## config.mk

```make
export PLATFORM = asap7
export DESIGN_NAME = pdatapath_mc
export DESIGN_NICKNAME = d
export VERILOG_FILES = /design/src/rtl/pdatapath_mc.sv
export SDC_FILE = /design/constraint.sdc
export NUM_CORES = 1
export LEC_CHECK = 0
export BUFFER_PORTS_ARGS = -buffer_cell BUFx2_ASAP7_75t_R
export CAP_MARGIN = 20
export CORE_ASPECT_RATIO = 0.75
export CORE_MARGIN = 1
export CORE_UTILIZATION = 54
export CORNER = BC
export DETAILED_ROUTE_END_ITERATION = 12
export PLACE_DENSITY = 0.76
export SYNTH_ARGS = -nofsm -noshare
export SYNTH_HDL_FRONTEND = slang
export SYNTH_SLANG_ARGS = --single-unit
```

## constraint.sdc

```tcl
# times in ps, capacitances in fF
create_clock -name clk -period 310 [get_ports clk]
set_input_delay 15.5 -clock clk [delete_from_list [all_inputs] [get_ports clk]]
set_output_delay 15.5 -clock clk [all_outputs]
set_load 0.5 [all_outputs]
```

## src/rtl/pdatapath_mc.sv

```systemverilog
// pdatapath_mc: multi-cycle 4-register datapath (FETCH/DECODE/EXEC/WB) with run/step control
//   clk, rst_general : clock, synchronous active-high reset
//   run, step        : free-run enable, single-instruction start pulse (sampled in IDLE)
//   imem_addr/data   : registered ROM address, ROM data valid one cycle later
//   dbg_addr/data    : combinational register-file read port
//   pc, alu_result, ovf, halted, instr_done : architectural status
module pdatapath_mc #(
    parameter int DATA_W = 8,
    parameter int PC_W   = 8
) (
    input  logic              clk,
    input  logic              rst_general,
    input  logic              run,
    input  logic              step,
    output logic [PC_W-1:0]   imem_addr,
    input  logic [15:0]       imem_data,
    input  logic [1:0]        dbg_addr,
    output logic [DATA_W-1:0] dbg_data,
    output logic [PC_W-1:0]   pc,
    output logic [DATA_W-1:0] alu_result,
    output logic              ovf,
    output logic              halted,
    output logic              instr_done
);
    typedef enum logic [2:0] {IDLE, FETCH, DECODE, EXEC, WB, HALTED} state_t;
    state_t state, state_n;
    logic [15:0] ir;
    logic [DATA_W-1:0] rf [4];
    logic taken;
    logic [3:0] op;
    logic [1:0] rs, rt, rd, wr_sel;
    logic [DATA_W-1:0] a, b, b_op, imm_x, sum, diff, res;
    logic ovf_add, ovf_sub, wr_en;
    logic [PC_W-1:0] pc_n;

    assign op = ir[15:12];
    assign rs = ir[11:10];
    assign rt = ir[9:8];
    assign rd = ir[7:6];
    assign imm_x = DATA_W'($signed(ir[7:0]));
    // R0 is never written, so a plain array read already returns 0 for it
    assign a = rf[rs];
    assign b = rf[rt];
    assign dbg_data = rf[dbg_addr];
    assign instr_done = state == WB;
    assign halted = state == HALTED;
    assign wr_en = op <= 4'd5;
    assign wr_sel = op <= 4'd3 ? rd : rt;
    assign pc_n = pc + PC_W'(1) + (taken ? PC_W'($signed(ir[7:0])) : '0);

    always_comb begin
        b_op = op == 4'd4 ? imm_x : b;
        sum = a + b_op;
        diff = a - b;
        ovf_add = (a[DATA_W-1] == b_op[DATA_W-1]) && (sum[DATA_W-1] != a[DATA_W-1]);
        ovf_sub = (a[DATA_W-1] != b[DATA_W-1]) && (diff[DATA_W-1] != a[DATA_W-1]);
        res = (op == 4'd0 || op == 4'd4) ? sum :
              (op == 4'd1 || op == 4'd6) ? diff :
              op == 4'd2 ? (a & b) :
              op == 4'd3 ? (a | b) : imm_x;
    end

    always_comb begin
        state_n = state;
        case (state)
            IDLE:    state_n = (run || step) ? FETCH : IDLE;
            FETCH:   state_n = DECODE;
            DECODE:  state_n = EXEC;
            EXEC:    state_n = op == 4'hF ? HALTED : WB;
            WB:      state_n = run ? FETCH : IDLE;
            default: state_n = HALTED;
        endcase
    end

    always_ff @(posedge clk) begin
        if (rst_general) begin
            state <= IDLE;
            pc <= '0;
            imem_addr <= '0;
            ir <= '0;
            rf <= '{default: '0};
            alu_result <= '0;
            ovf <= 1'b0;
            taken <= 1'b0;
        end else begin
            state <= state_n;
            if (state == DECODE)
                ir <= imem_data;
            if (state == EXEC) begin
                if (op <= 4'd6)
                    alu_result <= res;
                if (op == 4'd0 || op == 4'd1 || op == 4'd4)
                    ovf <= op == 4'd1 ? ovf_sub : ovf_add;
                else if (op == 4'd2 || op == 4'd3 || op == 4'd5)
                    ovf <= 1'b0;
                taken <= op == 4'd6 && a == b;
            end
            if (state == WB) begin
                if (wr_en && wr_sel != 2'd0)
                    rf[wr_sel] <= alu_result;
                // imem_addr tracks pc so the ROM has already produced the word by DECODE
                pc <= pc_n;
                imem_addr <= pc_n;
            end
        end
    end
endmodule

```

# Word level (Yosys, flattened, before mapping)
# Cells that the tools add are included.
[classes]
add_sub_neg = 4
n_lt_le_gt_ge = 8
eq_ne = 17
mux = 26
n_bitwise = 6
reduce_logical = 19
[op_table]
columns = ["cell", "count"]
rows = [
  ["$mux W8", 13],
  ["$bmux W8 S2", 3],
  ["$bwmux W32", 1],
  ["$add A8 B8 Y8", 2],
  ["$demux W8 S2", 1],
  ["$pmux W3 S5", 1],
  ["$eq A4 B3 Y1 const B", 3],
  ["$ge A3 B3 Y1 const B", 4],
  ["$not A2 Y3", 4],
  ["$add A8 B1 Y8 const B", 1],
  ["$and A8 B8 Y8", 1],
  ["$eq A4 B2 Y1 const B", 2],
  ["$eq A8 B8 Y1", 1],
  ["$le A4 B3 Y1 const B", 2],
  ["$or A8 B8 Y8", 1],
  ["$sub A8 B8 Y8", 1],
  ["$logic_or A1 B1 Y1", 7],
  ["$eq A3 B2 Y1 const B", 2],
  ["$eq A3 B3 Y1 const B", 2],
  ["$mux W1", 6],
  ["$reduce_and A2 Y1", 3],
  ["$logic_and A1 B1 Y1", 5],
  ["$eq A4 B1 Y1 const B", 1],
  ["$eq A4 B4 Y1 const B", 1],
  ["other kinds (9)", 12],
]
[totals]
ff_bits = 69
output_inout_bits = 35
elab_cells = 90

# Depth between registers and ports, before layout
# Gate-level depths: netlist of run 1.
[logic_depth]
depth_word = 10
depth_mapped = 15
ltp_nobuf = 15

# Worst setup path before layout of run 1
# OpenSTA, ideal clock, no wires.
[synth_path]
path_type = "register to register"
start = "register ir[11]"
end = "register alu_result[5]"
setup_ps = 10.1
t_arrival_ps = 305.5
setup_slack_ps = -5.6
path_stages_with_launch = 15
path_buffers = 1
synth_period_minus_slack_ps = 315.6
cell_sequence = "DFFHQNx1 > INVx2 > NAND2x1 > OA22x2 > BUFx3 > FAx1 > INVx1 > MAJx2 > OA21x2 > AOI21x1 > FAx1 > XNOR2x2 > OA211x2 > AO21x1 > OA211x2"
[synth_between]
elab_chain_cells = 9
elab_cells_between_ends = 12
cone_classes = "2 x add/sub; 7 x mux; 3 x bitwise"
[synth_lines]
columns = ["item", "line", "source"]
rows = [
  ["from (decl)", "27", "logic [15:0] ir;"],
  ["from (signal assigned)", "88", "ir <= imem_data;"],
  ["$not A2 Y3 (not written as such) *", "42", "assign a = rf[rs];"],
  ["$bmux W8 S2 *", "42", ""],
  ["$mux W8 (not written as such) * (2 in a row)", "42", ""],
  ["parallel branches: the longest is 4 deep, another holds $sub A8 B8 Y8", "n/a", ""],
  ["$mux W8 *", "57", "res = (op == 4'd0 || op == 4'd4) ? sum :"],
  ["to (signal assigned)", "91", "alu_result <= res;"],
  ["to (decl)", "20", "output logic [DATA_W-1:0] alu_result,"],
]
# Mark *: on every way between the ends. The select of a mux whose other input is x is not followed.
# A chain may end at the register's enable or synchronous reset.

# Worst setup path after layout of run 1
[layout_path]
start = "register ir[9]"
end = "register alu_result[5]"
[layout_between]
elab_chain_cells = 9
elab_cells_between_ends = 13
cone_classes = "2 x add/sub; 8 x mux; 3 x bitwise"
[layout_lines]
columns = ["item", "line", "source"]
rows = [
  ["$not A2 Y3 (not written as such) *", "43", "assign b = rf[rt];"],
  ["$bmux W8 S2 *", "43", ""],
  ["$mux W8 (not written as such) * (2 in a row)", "43", ""],
  ["parallel branches: the longest is 4 deep, another holds $sub A8 B8 Y8", "n/a", ""],
  ["$mux W8 *", "57", ""],
]
# Marked as above.

==> metrics.txt, run 1 <==
status=finished, final reports clean; Crit Path Class=flop to flop; syn_area_per_cell=0.121 um^2; FF-to-FF End=alu_result[5]$_SDFFE_PP0P_; pin count of the biggest net entering global routing=37; commonest non-fill, non-tap cell in the layout=BUFx2; class of the worst hold path=input port to flop; Fillers=677; Worst Path Required=355 ps; register area=17.8 um^2; Worst VDD drop=3140 uV; Routability Congestion=0.619; Row Count=36; Post-DRT Antenna Nets=0; share of cells above drive strength 1=49.1%; first-pass GRT wire length=2440 um; worst-skew pair later-pin latency=48 ps; r2r setup slk=4 ps; wire length on M3=738 um; Critical Path AT=351 ps; final worst slack=3.79 ps; clk_skew=3.00 ps; Final Max Slew Viols=0; final core utilization=63.9%; Yosys cell types=45; post-synth top area share=24.8%; Yosys warnings=1; leakage=60.5 nW; placed cell count=712; total wire length=1550 um; sequential element share of the synthesized area=24.8%; die width=15.3 um; cell accounting for the most synthesized area=DFFHQNx1; clk buf depth=2; io pins=57; max incr delay on CP=51 ps; # DRC=0; max cap viols=0; area of the multi-input gates=47.2 um^2; pre-CTS WS=-0.803 ps; Gate Count Post-Synth=593; worst reg-to-reg path cell count=14; critical path capture point type=flop; vias in the first global route=5157; pwr dens=11500 nW/um^2; routed len/inst=2.02 um; GR Overflow Total=0; Starting Density=55.7%; Slew @ Worst Pin=158 ps; Cell Area, Synth=71.9 um^2; CTS Buf Count=9; syn_nets=623; Worst Hold Endpoint=alu_result[6]$_SDFFE_PP0P_; period utilization=98.8%; final cell count without fillers=765; Initial DRC Count=161; Worst-path clk slew=16 ps; cells along the critical path=AND2x2 -> AO211x2 -> OA21x2 -> NOR2x1 -> FAx1 -> INVx1 -> MAJx2 -> OA21x2 -> AOI21x1 -> FAx1 -> XNOR2x2 -> OA211x2 -> AO21x1 -> OA211x2; M4 WL=173 um; RR Startpoint=ir[9]$_SDFFE_PP0P_; H-tree levels=3; Critical Path Start Type=flop; Slew HR=50.5%; Area growth syn-to-layout=14.7%; synth top area cells=DFFHQNx1 (25%), OA211x2 (11%), NAND2x1 (10%); Die Y=12.0 um; most frequent cells in the layout=BUFx2 (91), NAND2x1 (80), OA211x2 (68), INVx1 (59), DFFHQNx1 (59); vias=5840; 1st-pass router iterations=4; port buffer count=56; largest fanout on the critical path=5; die area=184 um^2; M2 WL=589 um; hold path depth=4; DP HPWL=1180 um; Hold Path Origin=rst_general; Final setup viols=0; Fin. Hold Viols=0; core area=129 um^2; CTS tree=done; Synth Flop Type=DFFHQNx1; crit path time final=306 ps; share of synthesized flip-flops with an asynchronous set or reset=0%; diodes inserted=0; RSZ-0062 raised after global routing=true; root buffer cell=BUFx4; GRT Total Usage=10.2%; highest clock rate=3.27 GHz; NumNets Final=719; Yosys reg bits=61; vias per cell=7.63; hold_ws=2.77 ps; slowest stage cell, crit path=DFFHQNx2; Clock Sinks=61
-- worst max-delay path, delay by kind of cell, from the launching register on --
family                   cells  cell delay (ps)
AO/OA/AOI/OAI                7              117
buffers and inverters        1               16
XOR/XNOR                     1               28
adder cells (fa/ha/maj)      3               58
flip-flops                   1               51
AND/OR/NAND/NOR              2               32
-- cells by family (layout without fill, tap and decap cells) --
group | after synthesis | count (layout) | synth area share, %
AO/OA/AOI/OAI | 191 | 191 | 32.4
XOR/XNOR | 23 | 23 | 5.17
AND/OR/NAND/NOR | 183 | 183 | 22.9
adder cells (fa/ha/maj) | 23 | 23 | 5.01
buffers and inverters | 112 | 212 | 9.76
flip-flops | 61 | 61 | 24.8
-- sequential cells by signal, summed over array words and instances (netlist names) --
register,flops
taken,1
ovf,1
imem_addr,8
rf,24
state,3
ir,16
alu_result,8
-- metrics by stage --
stage	total power, mW	area (um^2)	setup TNS, ps
3_3_place_gp	0.682	77.7	0
5_1_grt	0.972	82.4	-11.5
2_1_floorplan	0.640	72.0	-7.81
6_report	0.949	82.4	0
4_1_cts	0.945	82.1	0
3_5_place_dp	0.685	77.7	-0.803
-- where the power goes --
part	switching, mW	internal, mW
sequential	0.0253	0.327
combinational	0.169	0.169
clock	0.114	0.145
-- routing by layer --
| metal | vias up | track usage (%) | part of all wire, % |
|---|---|---|---|
| M1 | 2242 | - | - |
| M3 | 378 | 19.3 | 48 |
| M6 | 0 | 0 | 0 |
| M5 | 2 | 2.70 | 2.8 |
| M4 | 57 | 3.13 | 11 |
| M7 | - | 0 | 0 |
| M2 | 3161 | 24.9 | 38 |
-- area by class of cell --
class | count | area share (%)
clock buffers | 14 | 2.21
clock inverters | 1 | 0.124
inverters | 63 | 3.47
multi-input cells | 420 | 57.2
flip-flops and latches | 61 | 21.6
well taps | 72 | 2.55
repair buffers | 134 | 12.8
-- cells in the mapped netlist, types with 9 or more instances --
library cell,instances
NOR2x1,16
AND2x2,25
XNOR2x2,19
NAND2x1,82
AO21x1,46
BUFx2,38
OA211x2,68
DFFHQNx1,61
AND3x1,20
OAI21x1,9
OA21x2,18
INVx1,60
MAJx2,15
OR2x2,10
AO211x2,12
OR3x1,16
-- timing repair --
| action | in CTS | in global routing |
|---|---|---|
| setup endpoints to repair | 0 | 5 |
| setup buffers | 0 | 3 |
| hold buffers | 35 | 0 |
| endpoints found under the hold margin | 20 | 0 |
| gates resized for setup | 0 | 3 |
-- worst max-delay path by stage --
stage	cells past startpoint	slack, ps	endpoint	start
finish	14	4	alu_result[5]$_SDFFE_PP0P_	ir[9]$_SDFFE_PP0P_
detailed placement	14	-0.8	alu_result[5]$_SDFFE_PP0P_	ir[9]$_SDFFE_PP0P_
global route	15	-5	imem_addr[7]$_SDFFE_PP0P_	ir[0]$_SDFFE_PP0P_
CTS	14	3	alu_result[5]$_SDFFE_PP0P_	ir[9]$_SDFFE_PP0P_
global placement	14	3	alu_result[5]$_SDFFE_PP0P_	ir[9]$_SDFFE_PP0P_
floorplan	15	-5	imem_addr[7]$_SDFFE_PP0P_	ir[0]$_SDFFE_PP0P_
(Power assumes the default switching activity.)
==> inputs of run 2 (changes only) <==
Settings changed: SETUP_SLACK_MARGIN set to 30.0.
==> run 2 against run 1 <==
Against the previous run: the run now ends with negative setup slack unresolved; largest cell class unchanged; power increased by 4.5%; first-iteration DRC count rose by 19%; count of clock-buffer cells in the layout down 1; setup slack got worse by 6.1 ps; cell count grew 1.8%; die area unchanged; hold slack gained 4.9 ps; design area rose by 2.3%; combinational power increased by 4%; global-route usage grew 0.67 points.
==> metrics.txt, run 2 (same netlist as run 1, synthesis figures left out) <==
status=finished, violations left; failing checks=negative setup slack; Critical Path Start=ir[9]$_SDFFE_PP0P_; busiest grt layer=M2; Starting Density=55.7% (unchanged); highest clock rate=3.20 GHz (-2.0%); port buffer count=56 (unchanged); GR Layer Usage M3=21.2% (+1.9 points); Clock Sinks=61 (unchanged); pin count of the biggest net entering global routing=37 (unchanged); Crit Path Class=flop to flop; pre-CTS WS=-7.96 ps (-7.16 ps); root buffer cell=BUFx4; H-tree levels=3 (unchanged); critical path capture point type=flop; total wire length=1650 um (+6.5%); GR Util M4=3.15% (+0.022 points); leakage=63.1 nW (+4.4%); CTS Buf Count=9 (unchanged); pwr dens=11800 nW/um^2 (+2.2%); GRT Total Usage=10.9% (+0.67 points); M2 GRT Util=25.7% (+0.83 points); vias in the first global route=5366 (+4.1%); hold path depth=5 (+1); Worst setup endpoint=alu_result[5]$_SDFFE_PP0P_; worst reg-to-reg path cell count=14 (unchanged); Worst-path clk slew=16 ps (about the same); Worst Path Required=356 ps (about the same); GR Overflow Total=0 (unchanged); DP HPWL=1220 um (+3.1%); Critical Path AT=358 ps (+7 ps); max cap viols=0 (unchanged); Worst VDD drop=4710 uV (+50%); largest fanout on the critical path=5 (unchanged); Final Max Slew Viols=0 (unchanged); hold_ws=7.69 ps (+4.93 ps); die width=15.3 um (unchanged); commonest non-fill, non-tap cell in the layout=BUFx2; overall power=0.992 mW (+4.5%); Fin. Hold Viols=0 (unchanged); Routability Congestion=0.655 (+5.8%); most frequent cells in the layout=BUFx2 (93), NAND2x1 (78), OA211x2 (68), INVx1 (59), DFFHQNx1 (59); Regs by FF count=rf: 24 flops, ir: 16 flops; final worst slack=-2.33 ps (-6.12 ps); crit path time final=312 ps (+6.12 ps); Slew @ Worst Pin=163 ps (+5.23 ps); core area=129 um^2 (unchanged); RR Startpoint=ir[9]$_SDFFE_PP0P_; clk buf depth=2 (unchanged); CTS tree=done; io pins=57 (unchanged); die area=184 um^2 (unchanged); share of cells above drive strength 1=50.9% (+1.9 points); # DRC=0 (unchanged); routed len/inst=2.11 um (+4.6%); vias per cell=7.67 (+0.49%); Area growth syn-to-layout=17.3%; Die Y=12.0 um (unchanged); RSZ-0062 raised after global routing=true; r2r setup slk=-2 ps (-6 ps); first-pass GRT wire length=2590 um (+6.2%); Critical Path Start Type=flop; Slew HR=48.9% (-1.6 points); diodes inserted=0 (unchanged); period utilization=101% (+2.0 points); Final setup viols=2 (+2); Row Count=36 (unchanged); class of the worst hold path=input port to flop; FF-to-FF End=alu_result[5]$_SDFFE_PP0P_; Largest register FFs=24 (unchanged); vias=5976 (+2.3%); clk_skew=3.08 ps (+0.0820 ps); Initial DRC Count=192 (+19%); 1st-pass router iterations=4 (unchanged); Post-DRT Antenna Nets=0 (unchanged); worst-skew pair later-pin latency=48 ps (about the same); NumNets Final=732 (+1.8%); Top reg by flops=rf
[run 2: area by class of cell]
cell class | instances | area (um^2)
repair buffers | 147 | 11.8
well taps | 72 | 2.10
fillers | 690 | 44.8
clock buffers | 13 | 1.94
flip-flops and latches | 61 | 17.8
clock inverters | 3 | 0.248
multi-input cells | 420 | 47.5
inverters | 63 | 2.90
[run 2: worst min path at each step]
stage / startpoint / to
final: step / state[0]$_SDFF_PP0_
after CTS: rst_general / alu_result[6]$_SDFFE_PP0P_
after global routing: step / state[0]$_SDFF_PP0_
after floorplan: rst_general / state[2]$_SDFF_PP0_
after detailed placement: rst_general / state[2]$_SDFF_PP0_
after global placement: rst_general / state[2]$_SDFF_PP0_
[run 2: per-stage QoR]
step	area (um^2)	instances	utilization (%)	setup TNS [ps]
after CTS	83.0	767	64.3	0
after detailed placement	77.9	713	60.3	-12.9
final	84.3	779	65.3	-2.68
after global placement	77.9	713	60.3	-6.26
after global routing	84.3	779	65.3	-25.4
after floorplan	72.3	593	-	-5.31
[run 2: power by group]
group,internal (mW),switching [mW]
registers,0.326,0.0254
logic,0.177,0.173
clock network,0.168,0.122
total,0.672,0.320
[run 2: repair_timing]
action / 4_1_cts / 5_1_grt
pin swaps: 5 / 14
resized for setup: 3 / 8
hold buffers: 35 / 1
endpoints found under the hold margin: 20 / 1
setup buffers: 3 / 10
gates cloned: 0 / 1
setup endpoints to repair: 10 / 11
[run 2: routing by layer]
layer | up-vias | wire (um)
M7 | - | 0
M6 | 0 | 0
M5 | 2 | 45
M4 | 62 | 188
M3 | 428 | 804
M2 | 3215 | 607
M1 | 2269 | -
[run 2: critical path, cell delays in order (launching register included)]
cell and delay (ps):
DFFHQNx2 57, AND2x2 22, AO211x2 17, OA21x2 14, INVx2 9, FAx1 15, INVx1 17, MAJx2 22
OA21x2 17, AOI21x1 9, FAx1 23, XNOR2x2 30, OA211x2 22, AO21x1 16, OA211x2 21
==> inputs of run 3 (changes only) <==
Settings changed: CORE_UTILIZATION 54 to 50, PLACE_DENSITY 0.76 to 0.71.
==> run 3 against run 2 <==
Against the previous run: clock power is 4% lower; the run now ends clean; routed wire length down 4.3%; via count fell by 2.3%; largest cell class unchanged; power shrank 1.9%; sequential power barely moved.
==> metrics.txt, run 3 (same netlist as run 1, synthesis figures left out) <==
1st-pass router iterations=4 (unchanged); critical path capture point type=flop; period utilization=99.3% (-1.4 points); Final setup viols=0 (-2); Final Max Slew Viols=0 (unchanged); highest clock rate=3.25 GHz (+1.4%); Worst-path clk slew=17 ps (about the same); H-tree levels=3 (unchanged); Area growth syn-to-layout=17.4% (about the same); status=finished, final reports clean; Clock Sinks=61 (unchanged); clk buf depth=2 (unchanged); Cell Area, Placed=78.0 um^2 (+0.15%); design area=84.4 um^2 (about the same); vias=5841 (-2.3%); diodes inserted=0 (unchanged); Top reg by flops=rf; pin count of the biggest net entering global routing=58 (+57%); slowest stage cell, crit path=DFFHQNx2; DP HPWL=1190 um (-2.5%); Slew @ Worst Pin=126 ps (-37.7 ps); root buffer cell=BUFx4; Post-DRT Antenna Nets=0 (unchanged); commonest non-fill, non-tap cell in the layout=BUFx2; largest fanout on the critical path=5 (unchanged); clk_skew=3.21 ps (+0.130 ps); first-pass GRT wire length=2470 um (-4.5%); Largest register FFs=24 (unchanged); Fin. Hold Viols=0 (unchanged); NumNets Final=732 (unchanged); top cell family by delay on the critical path=compound AO/OA/AOI/OAI gates; register area=17.8 um^2 (unchanged); die width=15.8 um (+3.4%); Starting Density=50.9% (-4.8 points); cells along the critical path=AND2x2 -> AO211x2 -> OA21x2 -> INVx2 -> FAx1 -> INVx1 -> MAJx2 -> OA21x2 -> AOI21x1 -> FAx1 -> XNOR2x2 -> OA211x2 -> AO21x1 -> OA211x2; GR Overflow Total=0 (unchanged); max incr delay on CP=56 ps (about the same); Routability Congestion=0.632 (-3.5%); overall power=0.973 mW (-1.9%); Worst VDD drop=4370 uV (-7.1%); Die Y=12.4 um (+3.3%); leakage=63.4 nW (+0.38%); Crit Path Class=flop to flop; die area=196 um^2 (+6.8%); CTS Buf Count=9 (unchanged); total wire length=1580 um (-4.3%); vias in the first global route=5204 (-3.0%); core area=141 um^2 (+9.4%); Initial DRC Count=148 (-23%); most frequent cells in the layout=BUFx2 (92), NAND2x1 (79), OA211x2 (68), INVx1 (59), DFFHQNx1 (59); worst-skew pair later-pin latency=48 ps (about the same); Critical Path Start Type=flop; Row Count=38 (+5.6%); share of cells above drive strength 1=50.8% (-0.14 points); Slew HR=60.7% (+12 points); # DRC=0 (unchanged); RSZ-0062 raised after global routing=true; Critical Path AT=354 ps (-5 ps); area of the multi-input gates=47.5 um^2 (-0.12%); Worst Path Required=356 ps (about the same); crit path time final=308 ps (-4.35 ps); pwr dens=11500 nW/um^2 (-2.0%); Crit path buffers/inverters=2 (unchanged); vias per cell=7.46 (-2.8%); io pins=57 (unchanged); max cap viols=0 (unchanged); routed len/inst=2.01 um (-4.7%); CTS tree=done; Fillers=731 (+5.9%); GRT Total Usage=9.82% (-1.1 points); port buffer count=56 (unchanged); Regs by FF count=rf: 24 flops, ir: 16 flops; class of the worst hold path=input port to flop
## run 3: cell types whose count changed in the layout (fill, tap and decap cells not counted), sizes merged
cell and delta:
INV -2, BUF +2
## run 3: report_power, final
part           switching (mW)  total (mW)  internal, mW
Clock                   0.114       0.277         0.162
Combinational           0.170       0.345         0.175
Sequential             0.0252       0.352         0.327
## run 3: worst reg2reg max path, stage delays in order, from the launching register on
cell      delay [ps]
DFFHQNx2          56
AND2x2            22
AO211x2           17
OA21x2            15
INVx2              9
FAx1              14
INVx1             16
MAJx2             22
OA21x2            17
AOI21x1            9
FAx1              22
XNOR2x2           29
OA211x2           21
AO21x1            16
OA211x2           21
## run 3: final cells by class
| class | count | area share, % |
|---|---|---|
| Clock buffer | 15 | 2.39 |
| Clock inverter | 1 | 0.0864 |
| Inverter | 63 | 3.44 |
| Multi-Input combinational cell | 420 | 56.3 |
| Sequential cell | 61 | 21.1 |
| Tap cell | 76 | 2.63 |
| Timing Repair Buffer | 147 | 14.1 |
## run 3: worst paths after layout
kind              slack, ps  cells past startpoint                    endpoint                  startpoint
setup / recovery          2                     14  alu_result[5]$_SDFFE_PP0P_          ir[9]$_SDFFE_PP0P_
hold / removal            3                      4  alu_result[6]$_SDFFE_PP0P_                 rst_general
setup reg to reg          2                     14  alu_result[5]$_SDFFE_PP0P_          ir[9]$_SDFFE_PP0P_
hold reg to reg          46                      2  alu_result[2]$_SDFFE_PP0P_  alu_result[2]$_SDFFE_PP0P_
## run 3: metal layers
layer  routed length, um  global-route usage [%]
M6                     3                       0
M2                   614                    23.0
M3                   750                    19.4
M4                   157                    3.06
M7                     0                       0
M5                    51                    2.42
## run 3: metrics by stage
stage                     utilization (%)  setup slack (ps)  TNS, ps  hold slack [ps]  std cells
final                                59.7              2.02        0             2.98        783
after global routing                 59.7             -10.3    -14.5             1.90        783
after CTS                            59.4              1.62        0           0.0142        779
after detailed placement             55.2             -7.10    -11.7             34.0        717
after global placement               55.2             -5.29    -6.04             32.9        717
after floorplan                         -             -5.31    -5.31             11.8        593
## run 3: what timing repair did
item	4_1_cts	5_1_grt
hold buffers	34	1
pin swaps	18	14
setup buffers	12	3
endpoints found under the hold margin	20	1
resized for setup	7	4
setup endpoints to repair	10	11
